[src/rtl/imem_loader_pkg.sv]
// Shared definitions for the instruction-memory boot loader.
// Optional trailer checksum is enabled by defining IMEM_LOADER_CHECKSUM_EN.
package imem_loader_pkg;

  // Loader FSM states; CSUM is only reachable when the checksum trailer is built in.
  typedef enum logic [2:0] {
    IDLE = 3'd0,
    LEN  = 3'd1,
    DATA = 3'd2,
    CSUM = 3'd3,
    DONE = 3'd4,
    ERR  = 3'd5
  } loader_state_t;

  localparam int BYTES_PER_WORD = 4;
  localparam int WORD_W         = 8 * BYTES_PER_WORD;
  localparam int LEN_W_DEFAULT  = 32;

  // States in which the loader pulls bytes off the link and reports itself busy.
  function automatic logic state_takes_bytes(input loader_state_t s);
    return (s == LEN) || (s == DATA) || (s == CSUM);
  endfunction

endpackage

[src/rtl/imem_boot_loader_byte_word_assembler.sv]
// Collects four accepted bytes into one little-endian 32-bit word.
// Used both for the length header and for every instruction word.
// Optional checksum feature (IMEM_LOADER_CHECKSUM_EN) does not affect this block.
module byte_word_assembler
  import imem_loader_pkg::*;
(
  input  logic              clk,
  input  logic              reset,
  input  logic              clear,
  input  logic              byte_valid,
  input  logic [7:0]        byte_in,
  output logic              word_valid,
  output logic [WORD_W-1:0] word
);

  logic [1:0]        byte_cnt;
  logic [WORD_W-9:0] partial;

  // Earlier bytes shift down from the top so the first byte ends up in [7:0].
  always_ff @(posedge clk) begin
    if (reset || clear) begin
      byte_cnt <= 2'd0;
      partial  <= '0;
    end else if (byte_valid) begin
      byte_cnt <= byte_cnt + 2'd1;
      partial  <= {byte_in, partial[WORD_W-9:8]};
    end
  end

  // The fourth byte completes the word in the same cycle it is accepted.
  always_comb begin
    word_valid = byte_valid && (byte_cnt == 2'd3);
    word       = {byte_in, partial};
  end

endmodule

[src/rtl/imem_boot_loader.sv]
// Boot loader: receives a length header plus image bytes over a valid/ready
// link, writes words into instruction memory from address 0 and releases the
// core once the image is complete.
// Define IMEM_LOADER_CHECKSUM_EN to require an 8-bit checksum trailer byte.
module imem_boot_loader
  import imem_loader_pkg::*;
#(
  parameter int ADDR_W = 8,
  parameter int LEN_W  = LEN_W_DEFAULT
) (
  input  logic              clk,
  input  logic              reset,
  input  logic              start,
  input  logic [7:0]        rx_data,
  input  logic              rx_valid,
  output logic              rx_ready,
  output logic              imem_we,
  output logic [ADDR_W-1:0] imem_addr,
  output logic [31:0]       imem_wdata,
  output logic              core_reset,
  output logic              busy,
  output logic              done,
  output logic              error
);

  // Capacity of the instruction memory expressed in the header's width.
  localparam logic [LEN_W-1:0] DEPTH_L = LEN_W'(64'd1 << ADDR_W);

`ifdef IMEM_LOADER_CHECKSUM_EN
  localparam loader_state_t AFTER_DATA = CSUM;
`else
  localparam loader_state_t AFTER_DATA = DONE;
`endif

  loader_state_t     state;
  loader_state_t     state_next;
  logic              byte_accept;
  logic              asm_valid;
  logic              restart;
  logic              word_valid;
  logic [WORD_W-1:0] word;
  logic [LEN_W-1:0]  len_word;
  logic [ADDR_W:0]   word_cnt;
  logic [ADDR_W:0]   word_cnt_inc;
  logic [ADDR_W:0]   len_reg;
  logic              word_last;

`ifdef IMEM_LOADER_CHECKSUM_EN
  logic [7:0] csum;
  logic [7:0] csum_total;
`endif

  // Handshake and bookkeeping decoded from the current registered state.
  always_comb begin
    byte_accept  = rx_valid && rx_ready;
    asm_valid    = byte_accept && ((state == LEN) || (state == DATA));
    restart      = start && ((state == IDLE) || (state == DONE) || (state == ERR));
    len_word     = word[LEN_W-1:0];
    word_cnt_inc = word_cnt + 1'b1;
    word_last    = (word_cnt_inc == len_reg);
  end

`ifdef IMEM_LOADER_CHECKSUM_EN
  // Running sum plus the trailer must wrap to zero for a good image.
  always_comb begin
    csum_total = csum + rx_data;
  end
`endif

  byte_word_assembler u_assembler (
    .clk        (clk),
    .reset      (reset),
    .clear      (restart),
    .byte_valid (asm_valid),
    .byte_in    (rx_data),
    .word_valid (word_valid),
    .word       (word)
  );

  // Next-state selection; outputs are registered from this below.
  always_comb begin
    state_next = state;
    case (state)
      IDLE: begin
        if (start) state_next = LEN;
      end
      LEN: begin
        if (word_valid) begin
          if (len_word == '0)
            state_next = AFTER_DATA;
          else if (len_word > DEPTH_L)
            state_next = ERR;
          else
            state_next = DATA;
        end
      end
      DATA: begin
        if (word_valid && word_last) state_next = AFTER_DATA;
      end
`ifdef IMEM_LOADER_CHECKSUM_EN
      CSUM: begin
        if (byte_accept) state_next = (csum_total == 8'h00) ? DONE : ERR;
      end
`endif
      DONE, ERR: begin
        if (start) state_next = LEN;
      end
      default: state_next = IDLE;
    endcase
  end

  // Loader FSM: state, counters and all registered outputs advance together.
  always_ff @(posedge clk) begin
    if (reset) begin
      state      <= IDLE;
      rx_ready   <= 1'b0;
      imem_we    <= 1'b0;
      imem_addr  <= '0;
      imem_wdata <= '0;
      core_reset <= 1'b1;
      busy       <= 1'b0;
      done       <= 1'b0;
      error      <= 1'b0;
      word_cnt   <= '0;
      len_reg    <= '0;
`ifdef IMEM_LOADER_CHECKSUM_EN
      csum       <= 8'h00;
`endif
    end else begin
      state      <= state_next;
      rx_ready   <= state_takes_bytes(state_next);
      busy       <= state_takes_bytes(state_next);
      done       <= (state_next == DONE);
      error      <= (state_next == ERR);
      core_reset <= !((state == DONE) && (state_next == DONE));
      imem_we    <= 1'b0;

      if (restart) begin
        word_cnt <= '0;
        len_reg  <= '0;
`ifdef IMEM_LOADER_CHECKSUM_EN
        csum     <= 8'h00;
`endif
      end

      if ((state == LEN) && word_valid)
        len_reg <= len_word[ADDR_W:0];

      if ((state == DATA) && word_valid) begin
        imem_we    <= 1'b1;
        imem_addr  <= word_cnt[ADDR_W-1:0];
        imem_wdata <= word;
        word_cnt   <= word_cnt_inc;
      end

`ifdef IMEM_LOADER_CHECKSUM_EN
      if ((state == DATA) && byte_accept)
        csum <= csum + rx_data;
`endif
    end
  end

endmodule

[config.mk]
export PLATFORM = asap7
export DESIGN_NAME = imem_boot_loader
export DESIGN_NICKNAME = d
export VERILOG_FILES = /design/src/rtl/imem_loader_pkg.sv /design/src/rtl/imem_boot_loader_byte_word_assembler.sv /design/src/rtl/imem_boot_loader.sv
export SDC_FILE = /design/constraint.sdc
export NUM_CORES = 1
export LEC_CHECK = 0
export BUFFER_PORTS_ARGS = -buffer_cell BUFx2_ASAP7_75t_R
export CORE_ASPECT_RATIO = 1.75
export CORE_UTILIZATION = 53
export CORNER = BC
export DETAILED_ROUTE_END_ITERATION = 10
export PLACE_DENSITY = 0.82
export SLEW_MARGIN = 20
export SYNTH_ARGS = -nofsm -noshare
export SYNTH_HDL_FRONTEND = slang
export SYNTH_SLANG_ARGS = --single-unit
[constraint.sdc]
# times in ps, capacitances in fF
create_clock -name clk -period 225 [get_ports clk]
set_input_delay 11.25 -clock clk [delete_from_list [all_inputs] [get_ports clk]]
set_output_delay 11.25 -clock clk [all_outputs]
set_load 2 [all_outputs]
[asap7_excerpts/config.mk]
# Excerpt of asap7/config.mk
# The design's config.mk overrides what is set with ?=.
export DONT_USE_CELLS          = *x1p*_ASAP7* *xp*_ASAP7*
export DONT_USE_CELLS          += SDF* ICG*
export MIN_ROUTING_LAYER       ?= M2
export MIN_CLK_ROUTING_LAYER   ?= M4
export MAX_ROUTING_LAYER       ?= M7
[asap7_excerpts/tech.lef]
# Excerpt of asap7/lef/asap7_tech_1x_201209.lef
LAYER M2
  TYPE ROUTING ;
  DIRECTION HORIZONTAL ;
  WIDTH 0.018 ;
  PITCH 0.045 0.036 ;
END M2
LAYER M3
  TYPE ROUTING ;
  DIRECTION VERTICAL ;
  PITCH 0.036 ;
  WIDTH 0.018 ;
END M3
LAYER M4
  TYPE ROUTING ;
  DIRECTION HORIZONTAL ;
  PITCH 0.048 ;
  WIDTH 0.024 ;
END M4
LAYER M5
  TYPE ROUTING ;
  DIRECTION VERTICAL ;
  PITCH 0.048 ;
  WIDTH 0.024 ;
END M5
LAYER M6
  TYPE ROUTING ;
  DIRECTION HORIZONTAL ;
  PITCH 0.064 ;
  WIDTH 0.032 ;
END M6
LAYER M7
  TYPE ROUTING ;
  DIRECTION VERTICAL ;
  PITCH 0.064 ;
  WIDTH 0.032 ;
  TYPE ROUTING ;
  DIRECTION VERTICAL ;
END M7
# Excerpt of asap7/lef/asap7sc7p5t_28_R_1x_220121a.lef
SITE asap7sc7p5t
  CLASS CORE ;
  SIZE 0.054 BY 0.270 ;
END asap7sc7p5t
[asap7_excerpts/setRC.tcl]
# Excerpt of asap7/setRC.tcl
# kohm/um and fF/um, for estimates until the routed wires are extracted.
set_layer_rc -layer M2 -resistance 4.62311E-02 -capacitance 1.84542E-01
set_layer_rc -layer M3 -resistance 3.63251E-02 -capacitance 1.53955E-01
set_layer_rc -layer M4 -resistance 2.03083E-02 -capacitance 1.89434E-01
set_layer_rc -layer M5 -resistance 1.93005E-02 -capacitance 1.71593E-01
set_layer_rc -layer M6 -resistance 1.18619E-02 -capacitance 1.76146E-01
set_layer_rc -layer M7 -resistance 1.25311E-02 -capacitance 1.47030E-01
set_wire_rc -signal -resistance 3.23151E-02 -capacitance 1.73323E-01
set_wire_rc -clock -resistance 5.13971E-02 -capacitance 1.44549E-01
[asap7_excerpts/cells.lib]
/* An excerpt, not the whole library; the values are those that the flow read. Cells: for some kinds
   of gate, the type with the most total area after synthesis of the first run. It also covers part
   of the worst setup path after layout of the first run. Some of that path's arcs have their delay
   table, with only the index points near the path's slews and loads. Of an arc's conditions, only
   those that set its delay on the path are kept. Further tables are examples, with their first few
   index points only. All files have the units and conditions of the first. Everything else is left
   out. */
/* asap7/lib/NLDM/asap7sc7p5t_AO_RVT_FF_nldm_211120.lib.gz */
library (asap7sc7p5t_AO_RVT_FF_nldm_211120) {
  delay_model : table_lookup;
  capacitive_load_unit (1,ff);
  leakage_power_unit : "1pW";
  time_unit : "1ps";
  voltage_unit : "1V";
  input_threshold_pct_fall : 50;
  input_threshold_pct_rise : 50;
  nom_temperature : 0;
  nom_voltage : 0.77;
  output_threshold_pct_fall : 50;
  output_threshold_pct_rise : 50;
  slew_lower_threshold_pct_fall : 10;
  slew_lower_threshold_pct_rise : 10;
  slew_upper_threshold_pct_fall : 90;
  slew_upper_threshold_pct_rise : 90;
  operating_conditions (PVT_0P77V_0C) {
    process : 1;
    temperature : 0;
    voltage : 0.77;
  }
  lu_table_template (delay_template_7x7_x1) {
    variable_1 : input_net_transition;
    variable_2 : total_output_net_capacitance;
  }
  cell (AO221x1_ASAP7_75t_R) {
    area : 0.1458;
    pin (Y) {
      direction : output;
      function : "(A1 * A2) + (B1 * B2) + (C)";
      timing () {
        related_pin : "B2";
        timing_sense : positive_unate;
        timing_type : combinational;
        when : "(A1 * !A2 * B1 * !C)";
        cell_rise (delay_template_7x7_x1) {
          index_1 ("10, 20");
          index_2 ("1.44, 2.88");
          values ( \
            "20.2573, 24.7158", \
            "21.9975, 26.491" \
          );
        }
      }
    }
    pin (A1) {
      direction : input;
      capacitance : 0.524398;
    }
    pin (A2) {
      direction : input;
      capacitance : 0.490212;
    }
    pin (B1) {
      direction : input;
      capacitance : 0.570435;
    }
    pin (B2) {
      direction : input;
      capacitance : 0.537586;
    }
    pin (C) {
      direction : input;
      capacitance : 0.534412;
    }
  }
}
/* asap7/lib/NLDM/asap7sc7p5t_INVBUF_RVT_FF_nldm_220122.lib.gz */
library (asap7sc7p5t_INVBUF_RVT_FF_nldm_211120) {
  lu_table_template (delay_template_7x7_x1) {
    variable_1 : input_net_transition;
    variable_2 : total_output_net_capacitance;
  }
  cell (BUFx3_ASAP7_75t_R) {
    area : 0.08748;
    pin (Y) {
      direction : output;
      function : "A";
      timing () {
        related_pin : "A";
        timing_sense : positive_unate;
        timing_type : combinational;
        cell_fall (delay_template_7x7_x1) {
          index_1 ("10, 20, 40, 80");
          index_2 ("1.44, 2.88");
          values ( \
            "13.7892, 15.4008", \
            "16.8735, 18.4813", \
            "21.4569, 23.1935", \
            "27.9178, 29.7985" \
          );
        }
      }
    }
    pin (A) {
      direction : input;
      capacitance : 0.693513;
    }
  }
}
/* asap7/lib/NLDM/asap7sc7p5t_OA_RVT_FF_nldm_211120.lib.gz */
library (asap7sc7p5t_OA_RVT_FF_nldm_211120) {
  cell (OA211x2_ASAP7_75t_R) {
    area : 0.11664;
    leakage_power () {
      value : 109.87;
    }
    pin (Y) {
      direction : output;
      function : "(A1 * B * C) + (A2 * B * C)";
    }
    pin (A1) {
      direction : input;
      capacitance : 0.541166;
    }
    pin (A2) {
      direction : input;
      capacitance : 0.570419;
    }
    pin (B) {
      direction : input;
      capacitance : 0.437017;
    }
    pin (C) {
      direction : input;
      capacitance : 0.447261;
    }
  }
}
/* asap7/lib/NLDM/asap7sc7p5t_SIMPLE_RVT_FF_nldm_211120.lib.gz */
library (asap7sc7p5t_SIMPLE_RVT_FF_nldm_250407) {
  lu_table_template (delay_template_7x7) {
    variable_1 : input_net_transition;
    variable_2 : total_output_net_capacitance;
  }
  cell (AND3x2_ASAP7_75t_R) {
    area : 0.10206;
    pin (Y) {
      direction : output;
      function : "(A * B * C)";
      timing () {
        related_pin : "C";
        timing_sense : positive_unate;
        timing_type : combinational;
        cell_rise (delay_template_7x7) {
          index_1 ("5, 10, 20");
          index_2 ("1.44, 2.88");
          values ( \
            "20.8595, 23.7911", \
            "21.5565, 24.4839", \
            "22.8341, 25.763" \
          );
        }
      }
    }
    pin (A) {
      direction : input;
      capacitance : 0.654126;
    }
    pin (B) {
      direction : input;
      capacitance : 0.612335;
    }
    pin (C) {
      direction : input;
      capacitance : 0.645518;
    }
  }
  cell (AND5x2_ASAP7_75t_R) {
    area : 0.2916;
    pin (Y) {
      direction : output;
      function : "(A * B * C * D * E)";
      timing () {
        related_pin : "D";
        timing_sense : positive_unate;
        timing_type : combinational;
        cell_rise (delay_template_7x7) {
          index_1 ("10, 20");
          index_2 ("5.76, 11.52");
          values ( \
            "36.7205, 45.7916", \
            "38.3119, 47.3859" \
          );
        }
      }
    }
    pin (A) {
      direction : input;
      capacitance : 1.08663;
    }
    pin (B) {
      direction : input;
      capacitance : 1.0386;
    }
    pin (C) {
      direction : input;
      capacitance : 1.07039;
    }
    pin (D) {
      direction : input;
      capacitance : 1.03709;
    }
    pin (E) {
      direction : input;
      capacitance : 1.02537;
    }
  }
  cell (NAND2x1_ASAP7_75t_R) {
    area : 0.08748;
    cell_leakage_power : 73.0228;
    leakage_power () {
      value : 73.0228;
    }
    pin (Y) {
      direction : output;
      function : "(!A) + (!B)";
    }
    pin (A) {
      direction : input;
      capacitance : 1.07898;
    }
    pin (B) {
      direction : input;
      capacitance : 1.08055;
    }
  }
  cell (OR4x1_ASAP7_75t_R) {
    area : 0.10206;
    pin (Y) {
      direction : output;
      function : "(A) + (B) + (C) + (D)";
      timing () {
        related_pin : "B";
        timing_sense : positive_unate;
        timing_type : combinational;
        cell_fall (delay_template_7x7) {
          index_1 ("5, 10");
          index_2 ("0.72, 1.44, 2.88");
          values ( \
            "23.7375, 26.6206, 31.3224", \
            "24.6858, 27.5613, 32.2623" \
          );
        }
      }
    }
    pin (A) {
      direction : input;
      capacitance : 0.65693;
    }
    pin (B) {
      direction : input;
      capacitance : 0.613645;
    }
    pin (C) {
      direction : input;
      capacitance : 0.612334;
    }
    pin (D) {
      direction : input;
      capacitance : 0.630443;
    }
  }
  cell (XNOR2x2_ASAP7_75t_R) {
    area : 0.16038;
    pin (Y) {
      direction : output;
      function : "(A * B) + (!A * !B)";
      timing () {
        related_pin : "A";
        timing_sense : non_unate;
        timing_type : combinational;
        cell_rise (delay_template_7x7) {
          index_1 ("10, 20, 40");
          index_2 ("1.44, 2.88, 5.76");
          values ( \
            "21.8907, 24.1635, 28.2302", \
            "23.9129, 26.1828, 30.26", \
            "26.8231, 29.0927, 33.1683" \
          );
        }
      }
    }
    pin (A) {
      direction : input;
      capacitance : 1.08224;
    }
    pin (B) {
      direction : input;
      capacitance : 1.01434;
    }
  }
}
/* asap7/lib/NLDM/asap7sc7p5t_SEQ_RVT_FF_nldm_220123.lib */
library (asap7sc7p5t_SEQ_RVT_FF_nldm_220123) {
  lu_table_template (delay_template_7x7) {
    variable_1 : input_net_transition;
    variable_2 : total_output_net_capacitance;
  }
  power_lut_template (passive_power_template_7x1) {
    variable_1 : input_transition_time;
  }
  cell (DFFHQNx1_ASAP7_75t_R) {
    area : 0.2916;
    leakage_power () {
      value : 150.698;
    }
    pin (QN) {
      direction : output;
      function : "IQN";
      timing () {
        related_pin : "CLK";
        timing_sense : non_unate;
        timing_type : rising_edge;
        cell_fall (delay_template_7x7) {
          index_1 ("10, 20, 40");
          index_2 ("1.44, 2.88, 5.76");
          values ( \
            "37.3171, 43.095, 51.954", \
            "40.0331, 45.8049, 54.6668", \
            "43.9543, 49.7248, 58.5865" \
          );
        }
      }
    }
    pin (CLK) {
      direction : input;
      capacitance : 0.52201;
      internal_power () {
        when : "(!D * !QN)";
        fall_power (passive_power_template_7x1) {
          index_1 ("5, 10, 20");
          values ( \
            "0.729938, 0.724046, 0.718802" \
          );
        }
      }
    }
    pin (D) {
      direction : input;
      capacitance : 0.62135;
    }
    ff (IQN,IQNN) {
      clocked_on : "CLK";
      next_state : "!D";
    }
  }
}
# --- Yosys cells after proc, flatten, opt, wreduce, memory -nomap -nowiden ---
# Cells that the tools add are included.
classes:
  n_addsub: 2
  magnitude_cmp: 1
  eq_ne: 11
  muxes: 10
  reduce_logical: 20
op_table:
  columns: ["operator", "n"]
  rows:
  - ["32-bit by 9-bit > comparator with 1-bit output, second input constant", 1]
  - ["32-bit zero test", 1]
  - ["9-bit two-way mux", 3]
  - ["3-bit two-way mux", 5]
  - ["3-bit equality test, second input constant", 4]
  - ["9-bit by 1-bit adder with 9-bit output, second input constant", 1]
  - ["3-bit by 2-bit equality test with 1-bit output, second input constant", 3]
  - ["9-bit equality test", 1]
  - ["3-bit case mux with 3 select lines", 1]
  - ["1-bit logical AND", 8]
  - ["3-bit by 1-bit equality test with 1-bit output, second input constant", 2]
  - ["1-bit logical OR", 6]
  - ["2-bit nonzero test", 2]
  - ["3-bit zero test", 1]
  - ["3-bit OR reduction", 1]
  - ["2-bit by 1-bit adder with 2-bit output, second input constant", 1]
  - ["2-bit equality test, second input constant", 1]
  - ["1-bit zero test", 1]
  - ["1-bit two-way mux", 1]
totals:
  ff_bits: 92
  in_bits: 12
  out_inout_bits: 46
  word_cells: 56

# --- Longest topological paths before layout ---
# Gate-level depths: netlist of the first run.
logic_depth:
  ltp_word: 10
  depth_mapped: 8
  mapped_depth_nobuf: 7

# --- By module ---
# Synthesis of the first run repeated with hierarchy kept, for this count alone.
unflattened:
  cells_unflattened: 491
  hier_area_um2: 62.781
modules_own_cells:
  columns: ["module", "instances", "cells_each", "area_per_inst_um2", "seq_area_each_um2"]
  rows:
  - ["imem_boot_loader", 1, 368, 46.758, 19.246]
  - ["byte_word_assembler", 1, 123, 16.023, 7.582]

# --- Worst setup path before layout of the first run ---
# Ideal clock, no wire load.
synth_timing:
  path_type: "reg2reg"
  from: "reg word_cnt[4]"
  to: "reg done"
  setup_ps: 15.2
  arrival_time_ps: 219.6
  required_ps: 209.8
  path_slack_ps: -9.8
  stages_incl_launch_ff: 8
  n_path_buf: 1
  period_less_slack_ps: 234.8
  path_cell_list: "DFFHQNx1 > OR5x1 > BUFx3 > OR3x1 > XNOR2x1 > AND5x2 > AO221x1 > AND3x2"
synth_between:
  elab_chain_cells: 6
synth_rtl:
  columns: ["element", "line_no", "source"]
  rows:
  - ["from (decl)", "imem_boot_loader.sv:43", "logic [ADDR_W:0] word_cnt;"]
  - ["from (signal assigned)", "imem_boot_loader.sv:153", "word_cnt <= word_cnt_inc;"]
  - ["9-bit by 1-bit adder with 9-bit output", "imem_boot_loader.sv:59", "word_cnt_inc = word_cnt + 1'b1;"]
  - ["9-bit equality test", "imem_boot_loader.sv:60", "word_last = (word_cnt_inc == len_reg);"]
  - ["1-bit logical AND", "imem_boot_loader.sv:98", "if (word_valid && word_last) state_next = AFTER_DATA;"]
  - ["3-bit two-way mux", "imem_boot_loader.sv:98", null]
  - ["3-bit case mux with 3 select lines", "imem_boot_loader.sv:83", "case (state)"]
  - ["3-bit equality test", "imem_boot_loader.sv:133", "done <= (state_next == DONE);"]
  - ["to (signal assigned)", "imem_boot_loader.sv:133", null]
  - ["to (decl)", "imem_boot_loader.sv:22", "output logic done,"]
# No other way between the ends.
# A chain may end at the register's enable or synchronous reset.

# --- Final worst setup path of the first run ---
layout_timing:
  from: "reg word_cnt[1]"
  to: "reg done"
# The elaborated chain is that of the path after synthesis.

# --- The excerpt's cells in the synthesized netlist of the first run ---
synth_cell_usage:
  columns: ["cell_type", "n", "total_area_um2"]
  rows:
  - ["DFFHQNx1", 92, 26.827]
  - ["OA211x2", 62, 7.232]
  - ["NAND2x1", 60, 5.249]
  - ["XNOR2x2", 10, 1.604]
  - ["BUFx3", 7, 0.612]
  - ["AND5x2", 2, 0.583]
  - ["OR4x1", 5, 0.510]
  - ["AO221x1", 2, 0.292]
  - ["AND3x2", 1, 0.102]
  - ["types not in the excerpt (22)", 224, 18.006]
  - ["total", 465, 61.017]

# --- Worst setup path after layout of the first run, arc by arc ---
# Extracted parasitics: loads include the wires, and delays are computed at the effective capacitance, not at the whole load.
layout_path_start:
  path_type: "reg2reg"
  launch_clock_arrival_ps: 48.1
layout_path_arcs:
  columns: ["cell_type", "pins", "edges", "wire_delay_in_ps", "input_slew_ps", "fanout", "load_cap_fF", "arc_delay_ps"]
  rows:
  - ["DFFHQNx1", "CLK->QN", "rise->fall", 0.0, 21.8, 4, 3.25, 47.2]
  - ["BUFx3", "A->Y", "fall->fall", 0.2, 27.1, 3, 2.44, 19.6]
  - ["OR4x1", "B->Y", "fall->fall", 0.3, 8.3, 2, 2.24, 29.8]
  - ["XNOR2x2", "A->Y", "fall->rise", 0.2, 18.2, 1, 0.78, 22.5]
  - ["AND3x1", "C->Y", "rise->rise", 0.1, 6.9, 1, 1.23, 19.2]
  - ["AND5x2", "D->Y", "rise->rise", 0.1, 12.0, 2, 2.43, 31.7]
  - ["AO221x1", "B2->Y", "rise->rise", 0.4, 15.0, 3, 2.12, 23.2]
  - ["AND3x2", "C->Y", "rise->rise", 0.1, 17.9, 1, 0.68, 21.0]
layout_path_end:
  arrival_time_ps: 263.5
  required_ps: 266.8
  path_slack_ps: 3.2

==> results of run 1 <==
path summary, 6_finish.rpt:
kind / start / endpoint / depth (start not counted)
max: word_cnt[1]$_SDFFE_PP0P_ / done$_SDFF_PP0_ / 7
min: rx_data[0] / u_assembler.partial[16]$_SDFFE_PP0P_ / 4
max reg2reg: word_cnt[1]$_SDFFE_PP0P_ / done$_SDFF_PP0_ / 7
min reg2reg: word_cnt[6]$_SDFFE_PP0P_ / imem_addr[6]$_SDFFE_PP0P_ / 1
cell usage after synthesis, types with 2 or more instances:
cell	count
NAND2x1	60
OAI21x1	5
AND3x1	10
NOR2x1	13
OR5x1	3
AO21x1	11
AO22x1	2
BUFx6f	2
OR4x1	5
AND4x1	8
BUFx2	26
AO221x1	2
OR3x1	19
AND2x2	7
XNOR2x2	10
BUFx3	7
INVx1	69
OA211x2	62
OA21x2	18
XNOR2x1	2
NAND3x1	3
AOI21x1	8
NOR3x1	2
OR2x2	12
AND5x2	2
DFFHQNx1	92
power by group:
group | total [mW] | internal (mW) | switching (mW)
registers | 0.624 | 0.620 | 0.00406
logic | 0.0830 | 0.0392 | 0.0438
clock network | 0.347 | 0.127 | 0.220
cell type report:
class,count,area [um2]
clock buffers,11,1.11
well taps,104,3.03
clock inverters,5,0.437
inverters,69,3.02
multi-input cells,269,28.4
flip-flops and latches,92,26.8
fillers,593,40.6
repair buffers,119,9.48
routing by layer:
layer | global-route usage | wire length, um | up-vias | part of all wire
M1 | - | - | 1740 | -
M2 | 0.158 | 365 | 2337 | 0.30
M3 | 0.222 | 714 | 213 | 0.58
M4 | 0.0233 | 70 | 73 | 0.057
M5 | 0.0407 | 64 | 4 | 0.052
M6 | 0 | 0 | 4 | 0
M7 | 0.00692 | 10 | - | 0.0082
stage by stage:
step	instances	setup WS [ps]	power (mW)
2_1_floorplan	465	-4.31	0.707
3_3_place_gp	633	1.65	0.724
3_5_place_dp	633	-1.04	0.725
4_1_cts	668	1.88	1.06
5_1_grt	669	-0.540	1.07
6_report	669	3.25	1.05
what timing repair did:
| action | in CTS | in global routing |
|---|---|---|
| endpoints found under the hold margin | 19 | 0 |
| setup buffers | 0 | 1 |
| setup endpoints to repair | 0 | 1 |
| hold buffers | 19 | 0 |
| gates resized for setup | 0 | 1 |
logic make-up (layout without fill, tap and decap cells):
kind of cell	after synthesis	in the layout	synth area share
compound gates	110	110	0.203
buf+inv	104	204	0.0953
simple gates	146	146	0.227
xor+xnor	13	13	0.0346
flops	92	92	0.440
worst min-delay path: cells and delay by family:
family / cells / cell delay, ps
AOI/OAI and AO/OA: 1 / 21
buffers and inverters: 3 / 36
==> reports/summary.txt, run 1 <==
status: complete, no violations
Slew @ Worst Pin: 60.6 ps
leakage: 52.2 nW
first drt pass iteration count: 4
Largest register FFs: 32
synth top area cells: DFFHQNx1 (44%), OA211x2 (12%), NAND2x1 (8.6%)
core area: 113 um2
Die Wd: 10.1 um
drt wl/cell: 1.83 um
Via Count: 4371
Iter 0 DRT Violations: 91
Cell Chain, Critical Path: BUFx3 > OR4x1 > XNOR2x2 > AND3x1 > AND5x2 > AO221x1 > AND3x2
area grow syn2layout: 18.5%
maxcap violations: 0
Critical Path AT: 264 ps
drt via density: 6.53
FMAX: 4510 MHz
# DRC: 0
register area share after synthesis: 0.440
GRT overflow: 0
Final Instance Area: 72.3 um2
most common cell after layout, fill and taps aside: DFFHQNx1
Tot GR Track Use: 0.0936
clock slew at reported path FFs: 22 ps
total CTS buffers: 9
Syn. warnings: 1
crit path time final: 222 ps
# H-tree levels: 3
CP peak stage delay: 47 ps
RD Place Congestion: 0.627
first-pass GRT wire length: 1940 um
Slew HR: 0.811
Yosys cell types: 31
largest reg by FF count: imem_wdata
Largest regs: imem_wdata x32, u_assembler.partial x24
FP Rows: 52
kind of critical path: reg -> reg
vias in the first global route: 4275
ys async rst share: 0
Slew Limit Fails: 0
Max stage delay cell, worst path: DFFHQNx1
Main synth FF type: DFFHQNx1
total clock sinks: 92
Routed Antenna Nets: 0
final core occ: 0.640
commonest non-fill, non-tap cells in the layout: DFFHQNx1 (91), BUFx2 (77), INVx1 (69), OA211x2 (62), NAND2x1 (60)
top cell type's share of synthesized area: 0.440
Die Footprint: 164 um2
Ports: 58
synthesized flop and latch total: 92
Initial Util: 0.540
Clock Tree Buf Depth: 2
CP max FO: 4
syn_area_per_cell: 0.131 um2
Post-Place Cell Area: 69.3 um2
Worst EP required: 267 ps
Mapped Nets: 477
cell family with the largest share of critical-path delay: simple AND/OR/NAND/NOR gates
VDD IR max: 4.12 mV
layout cell share with drive strength beyond 1: 0.448
pwr dens: 14600 nW/um2
Setup crit end kind: flip-flop
post-synth top area cell: DFFHQNx1
Final Setup Violations: 0
Clk Latency, worst-skew pair: 49 ps
CTS root buffer: BUFx4
buffers added on ports: 57
final hold vios: 0
WHS: 5.84 ps
detailed-placement wirelength estimate: 925 um
die height: 16.2 um
Hold Path Class: in -> reg
Post-Syn Instances: 465
Worst Setup Start Kind: flip-flop
largest net degree at the start of global routing: 37
NumNets Final: 572
Final Skew: 3.64 ps
Mapped Area: 61.0 um2
final WL: 1230 um
Worst R2R Setup Slack: 3 ps
n_diodes: 0
Fin Setup TNS: 0 ps
Crit path buffers/inverters: 1
final worst path period share: 0.986
CTS tree: built
Note: power is estimated with default switching activity, not from simulation.
==> inputs of run 2 (changes only) <==
Settings changed: SYNTH_HIERARCHICAL set to 1, SYNTH_MINIMUM_KEEP_SIZE set to 0.
==> run 2 against run 1 <==
- the flow now finishes with violations (negative setup slack)
- first-iteration DRC count is 29% lower
- critical path depth rose by 6
- flip-flop and latch count stayed put
- core utilization increased by 0.17 points
- clock power increased by 3%
- power fell by 0.84%
- sequential share of layout area decreased by 1.3 points
- synthesized area rose by 2.9%
- die area grew 2.4%
- largest power group unchanged
- highest routed layer is now M5
==> reports/summary.txt, run 2 <==
Place WS: -36.5 ps (was -1.04 ps)
top cell type's share of synthesized area: 0.427 (was 0.440)
Slew Limit Fails: 0 (unchanged)
fillers: 575 (was 593)
failing checks: negative setup slack
Mapped Area: 62.8 um2 (was 61.0 um2)
Critical Path AT: 295 ps (was 264 ps)
largest net degree at the start of global routing: 42 (was 37)
buffers added on ports: 57 (unchanged)
synthesized flop and latch total: 92 (unchanged)
drt via density: 6.19 (was 6.53)
leakage: 55.5 nW (was 52.2 nW)
Main synth FF type: DFFHQNx1 (unchanged)
NumNets Final: 600 (was 572)
Final Setup Violations: 66 (was 0)
total CTS buffers: 9 (unchanged)
# H-tree levels: 3 (unchanged)
cell with the most instances after synthesis: DFFHQNx1 (unchanged)
Ports: 58 (unchanged)
Syn. warnings: 33 (was 1)
Setup crit end kind: flip-flop (unchanged)
final hold vios: 0 (unchanged)
register area share after synthesis: 0.427 (was 0.440)
Yosys cell types: 37 (was 31)
crit path time final: 256 ps (was 222 ps)
Mapped Nets: 503 (was 477)
Hold Path Class: in -> reg (unchanged)
Via Count: 4321 (was 4371)
Die Wd: 10.2 um (was 10.1 um)
Worst Setup Start Kind: flip-flop (unchanged)
clock slew at reported path FFs: 20 ps (was 22 ps)
Tot GR Track Use: 0.0928 (was 0.0936)
Final Instance Area: 74.9 um2 (was 72.3 um2)
GRT overflow: 0 (unchanged)
maxcap violations: 0 (unchanged)
Clock Tree Buf Depth: 2 (unchanged)
Post-Place Cell Area: 71.0 um2 (was 69.3 um2)
Post-Syn Instances: 491 (was 465)
M3 Resource Use GR: 0.226 (was 0.222)
CTS root buffer: BUFx4 (unchanged)
final WL: 1220 um (was 1230 um)
syn_area_per_cell: 0.128 um2 (was 0.131 um2)
Slew HR: 0.761 (was 0.811)
worst setup margin: -31.2 ps (was 3.25 ps)
first drt pass iteration count: 4 (unchanged)
post-synth top area cell: DFFHQNx1 (unchanged)
Slew @ Worst Pin: 76.6 ps (was 60.6 ps)
final core occ: 0.642 (was 0.640)
most common cell after layout, fill and taps aside: DFFHQNx1 (unchanged)
RD Place Congestion: 0.585 (was 0.627)
Routed Antenna Nets: 0 (unchanged)
detailed-placement wirelength estimate: 904 um (was 925 um)
Worst EP required: 264 ps (was 267 ps)
synth top area cells: DFFHQNx1 (43%), OA211x2 (12%), NAND2x1 (7.1%) (was DFFHQNx1 (44%), OA211x2 (12%), NAND2x1 (8.6%))
FP Rows: 53 (was 52)
CTS tree: built (unchanged)
CP max FO: 6 (was 4)
FMAX: 3900 MHz (was 4510 MHz)
status: finished with violations (was complete, no violations)
Die Footprint: 168 um2 (was 164 um2)
drt wl/cell: 1.74 um (was 1.83 um)
Largest register FFs: 32 (unchanged)
total clock sinks: 92 (unchanged)
routing usage on M4: 0.0230 (was 0.0233)
final worst path period share: 1.14 (was 0.986)
layout cell share with drive strength beyond 1: 0.492 (was 0.448)
RSZ-0062 raised after global routing: yes
Final Skew: 3.29 ps (was 3.64 ps)
core area: 117 um2 (was 113 um2)
Post-synth top cells: DFFHQNx1 (92), INVx1 (87), OA211x2 (66) (was DFFHQNx1 (92), INVx1 (69), OA211x2 (62))
ys async rst share: 0 (unchanged)
n_diodes: 0 (unchanged)
Clk Latency, worst-skew pair: 48 ps (was 49 ps)
commonest non-fill, non-tap cells in the layout: DFFHQNx1 (92), INVx1 (86), BUFx2 (78), OA211x2 (66), NAND2x1 (44) (was DFFHQNx1 (91), BUFx2 (77), INVx1 (69), OA211x2 (62), NAND2x1 (60))
area grow syn2layout: 19.3% (was 18.5%)
Fin Setup TNS: -1738 ps (was 0 ps)
Iter 0 DRT Violations: 65 (was 91)
kind of critical path: reg -> reg (unchanged)
VDD IR max: 4.34 mV (was 4.12 mV)
gr busiest metal: M3 (unchanged)
die height: 16.4 um (was 16.2 um)
total power: 1.05 mW (about the same)
pwr dens: 14000 nW/um2 (was 14600 nW/um2)
Largest regs: imem_wdata x32, u_assembler/partial x24 (was imem_wdata x32, u_assembler.partial x24)
largest reg by FF count: imem_wdata (unchanged)
first-pass GRT wire length: 1970 um (was 1940 um)
vias in the first global route: 4373 (was 4275)
M2 usage: 0.161 (was 0.158)
# DRC: 0 (unchanged)
Initial Util: 0.538 (was 0.540)
[run 2: cell count changes after synthesis, moves of 7 or more]
cell | previous run | this run
BUFx2 | 26 | 33
OR3x1 | 19 | 9
INVx1 | 69 | 87
OR2x2 | 12 | 36
AND4x1 | 8 | 1
NAND2x1 | 60 | 51
XNOR2x2 | 10 | 3
OR4x1 | 5 | 13
[run 2: metrics by stage]
stage,cells,hold WS [ps]
2_1_floorplan,491,22.0
3_5_place_dp,659,26.1
5_1_grt,698,5.77
4_1_cts,697,4.73
6_report,698,6.87
3_3_place_gp,659,25.5
[run 2: critical path: stages (launching register included)]
cell and delay [ps]:
DFFHQNx1 43, XOR2x2 27, AND4x1 25, BUFx6f 17, INVx11 5, OR3x1 23
INVx2 9, AND2x4 15, AND3x4 24, BUFx6f 18, NAND2x2 6, AO21x1 14
OA21x2 13, NOR2x1 7
[run 2: layout make-up]
class                      count  area, um2  share of cell area
timing repair buffer         126       10.4               0.138
sequential                    92       26.8               0.358
tap                          106       3.09              0.0413
clock inverter                 3      0.248             0.00331
clock buffer                  12       1.34              0.0179
multi-input combinational    271       29.0               0.387
inverter                      88       4.01              0.0535
[run 2: routing by layer]
metal | vias up | wire (um)
M1 | 1789 | -
M2 | 2300 | 380
M3 | 169 | 719
M4 | 63 | 62
M5 | 0 | 52
M6 | 0 | 0
M7 | - | 0
[run 2: logic make-up after synthesis]
family | after synthesis | synth area share
buf+inv | 128 | 0.120
xor+xnor | 10 | 0.0258
simple gates | 150 | 0.219
compound gates | 111 | 0.208
flops | 92 | 0.427
[run 2: report_power, final]
part	switching [mW]	leakage, nW	internal [mW]
Sequential	0.00246	15.1	0.618
Clock	0.207	1.22	0.150
Combinational	0.0379	39.1	0.0295
Total	0.248	55.5	0.798
[run 2: repair_timing]
item                                   in CTS  in global routing
setup endpoints to repair                  66                 66
setup buffers                               2                  1
gates resized for setup                     7                  3
pin swaps                                   7                  9
hold buffers                               20                  0
gates cloned                                1                  0
endpoints found under the hold margin      21                  0
[run 2: worst paths after layout]
path         slack, ps                 startpoint  depth (start not counted)                   endpoint
min reg2reg         52  imem_addr[3]$_SDFFE_PP0P_                          2  imem_addr[3]$_SDFFE_PP0P_
max reg2reg        -31        state[1]$_SDFF_PP0_                         13   word_cnt[7]$_SDFFE_PP0P_
max                -31        state[1]$_SDFF_PP0_                         13   word_cnt[7]$_SDFFE_PP0P_
min                  7                      start                          5            done$_SDFF_PP0_
==> inputs of run 3 (changes only) <==
Settings changed: RECOVER_POWER set to 100.
==> run 3 against run 2 <==
- the flow still finishes with violations (negative setup slack)
- critical endpoint unchanged
- combinational power about the same
- global-route usage unchanged
- largest cell class unchanged
- hold slack improved by 0.081 ps
- highest routed layer unchanged
==> reports/summary.txt, run 3 (synthesis results as in run 2) <==
drt wl/cell: 1.74 um (about the same)
fillers: 576 (was 575)
maxcap violations: 0 (unchanged)
FF-to-FF path depth: 13 (unchanged)
final worst path period share: 1.14 (about the same)
status: finished with violations (unchanged)
area grow syn2layout: 19.3% (about the same)
Largest register FFs: 32 (unchanged)
Routed Antenna Nets: 0 (unchanged)
CP max FO: 6 (unchanged)
Initial Util: 0.538 (unchanged)
register area: 26.8 um2 (unchanged)
total CTS buffers: 9 (unchanged)
detailed-placement wirelength estimate: 904 um (unchanged)
first-pass GRT wire length: 1970 um (unchanged)
clock slew at reported path FFs: 20 ps (about the same)
Fin Setup TNS: -1732 ps (was -1738 ps)
CTS tree: built (unchanged)
placed cells: 659 (unchanged)
final core occ: 0.642 (about the same)
NumNets Final: 600 (unchanged)
largest net degree at the start of global routing: 42 (unchanged)
total clock sinks: 92 (unchanged)
Final Setup Violations: 66 (unchanged)
Critical Path AT: 295 ps (about the same)
failing checks: negative setup slack (unchanged)
VDD IR max: 4.34 mV (about the same)
Worst EP required: 264 ps (about the same)
die height: 16.4 um (unchanged)
Via Count: 4338 (was 4321)
Clock Tree Buf Depth: 2 (unchanged)
Slew @ Worst Pin: 79.3 ps (was 76.6 ps)
Clk Latency, worst-skew pair: 48 ps (about the same)
Tot GR Track Use: 0.0928 (unchanged)
largest reg by FF count: imem_wdata (unchanged)
Iter 0 DRT Violations: 65 (unchanged)
GRT overflow: 0 (unchanged)
Worst R2R Setup Slack: -31 ps (about the same)
Multi-input gate area: 29.0 um2 (unchanged)
Final Skew: 3.28 ps (was 3.29 ps)
core area: 117 um2 (unchanged)
buffers added on ports: 57 (unchanged)
pwr dens: 14000 nW/um2 (about the same)
Ports: 58 (unchanged)
vias in the first global route: 4373 (unchanged)
Slew HR: 0.752 (was 0.761)
Largest regs: imem_wdata x32, u_assembler/partial x24 (unchanged)
final cell count without fillers: 698 (unchanged)
Slew Limit Fails: 0 (unchanged)
kind of critical path: reg -> reg (unchanged)
commonest non-fill, non-tap cells in the layout: DFFHQNx1 (92), INVx1 (86), BUFx2 (79), OA211x2 (66), NAND2x1 (44) (was DFFHQNx1 (92), INVx1 (86), BUFx2 (78), OA211x2 (66), NAND2x1 (44))
crit path time final: 256 ps (about the same)
final hold vios: 0 (unchanged)
most common cell after layout, fill and taps aside: DFFHQNx1 (unchanged)
FMAX: 3900 MHz (about the same)
Hold Path Depth: 5 (unchanged)
RD Place Congestion: 0.585 (unchanged)
first drt pass iteration count: 4 (unchanged)
Worst Setup Start Kind: flip-flop (unchanged)
layout cell share with drive strength beyond 1: 0.492 (unchanged)
leakage: 55.5 nW (about the same)
n_diodes: 0 (unchanged)
worst setup margin: -31.2 ps (about the same)
FP Rows: 53 (unchanged)
RSZ-0062 raised after global routing: yes (unchanged)
Die Footprint: 168 um2 (unchanged)
# DRC: 0 (unchanged)
Hold Path Class: in -> reg (unchanged)
final WL: 1210 um (was 1220 um)
CTS root buffer: BUFx4 (unchanged)
Setup crit end kind: flip-flop (unchanged)
drt via density: 6.21 (was 6.19)
Die Wd: 10.2 um (unchanged)
# H-tree levels: 3 (unchanged)
[run 3: area by class of cell]
| class | count | area share |
|---|---|---|
| clock buffer | 12 | 0.0179 |
| tap | 106 | 0.0413 |
| inverter | 88 | 0.0535 |
| multi-input combinational | 271 | 0.387 |
| timing repair buffer | 126 | 0.138 |
| clock inverter | 3 | 0.00331 |
| sequential | 92 | 0.358 |
[run 3: timing repair]
item	in CTS	in global routing
hold buffers	20	0
hold endpoints to repair	21	0
setup buffers	2	1
setup endpoints to repair	66	66
pin swaps	7	9
resized for setup	7	3
gates cloned	1	0
[run 3: final timing paths]
kind | start | end
worst max-delay path | state[1]$_SDFF_PP0_ | word_cnt[7]$_SDFFE_PP0P_
worst min-delay path | start | done$_SDFF_PP0_
worst max register to register | state[1]$_SDFF_PP0_ | word_cnt[7]$_SDFFE_PP0P_
worst min register to register | imem_addr[3]$_SDFFE_PP0P_ | imem_addr[3]$_SDFFE_PP0P_
[run 3: critical path, stage by stage (launching register included)]
cell and delay (ps):
DFFHQNx1 43, XOR2x2 27, AND4x1 25, BUFx6f 17, INVx11 5, OR3x1 23, INVx2 9, AND2x4 15
AND3x4 24, BUFx6f 18, NAND2x2 6, AO21x1 14, OA21x2 13, NOR2x1 7
[run 3: report_power, final]
| group | switching, mW | internal, mW | leakage, nW |
|---|---|---|---|
| clock | 0.207 | 0.150 | 1.22 |
| combinational | 0.0379 | 0.0293 | 39.1 |
| sequential | 0.00246 | 0.618 | 15.1 |
| total | 0.248 | 0.798 | 55.5 |
[run 3: metrics by stage]
step                cell area [um2]  hold slack (ps)  worst slack (ps)  power (mW)
finish                         74.9             6.95             -31.2        1.05
global route                   74.9             5.77             -36.9        1.07
CTS                            74.6             4.73             -30.7        1.05
detailed placement             71.0             26.1             -36.5       0.704
global placement               71.0             25.5             -33.9       0.703
floorplan                      63.8             22.0             -56.6       0.697
[run 3: routing by layer]
metal  vias up  global-route usage  wire (um)
M7           -                   0          0
M6           0                   0          0
M5           0              0.0329         52
M4          63              0.0230         61
M3         173               0.226        719
M2        2313               0.161        381
M1        1789                   -          -
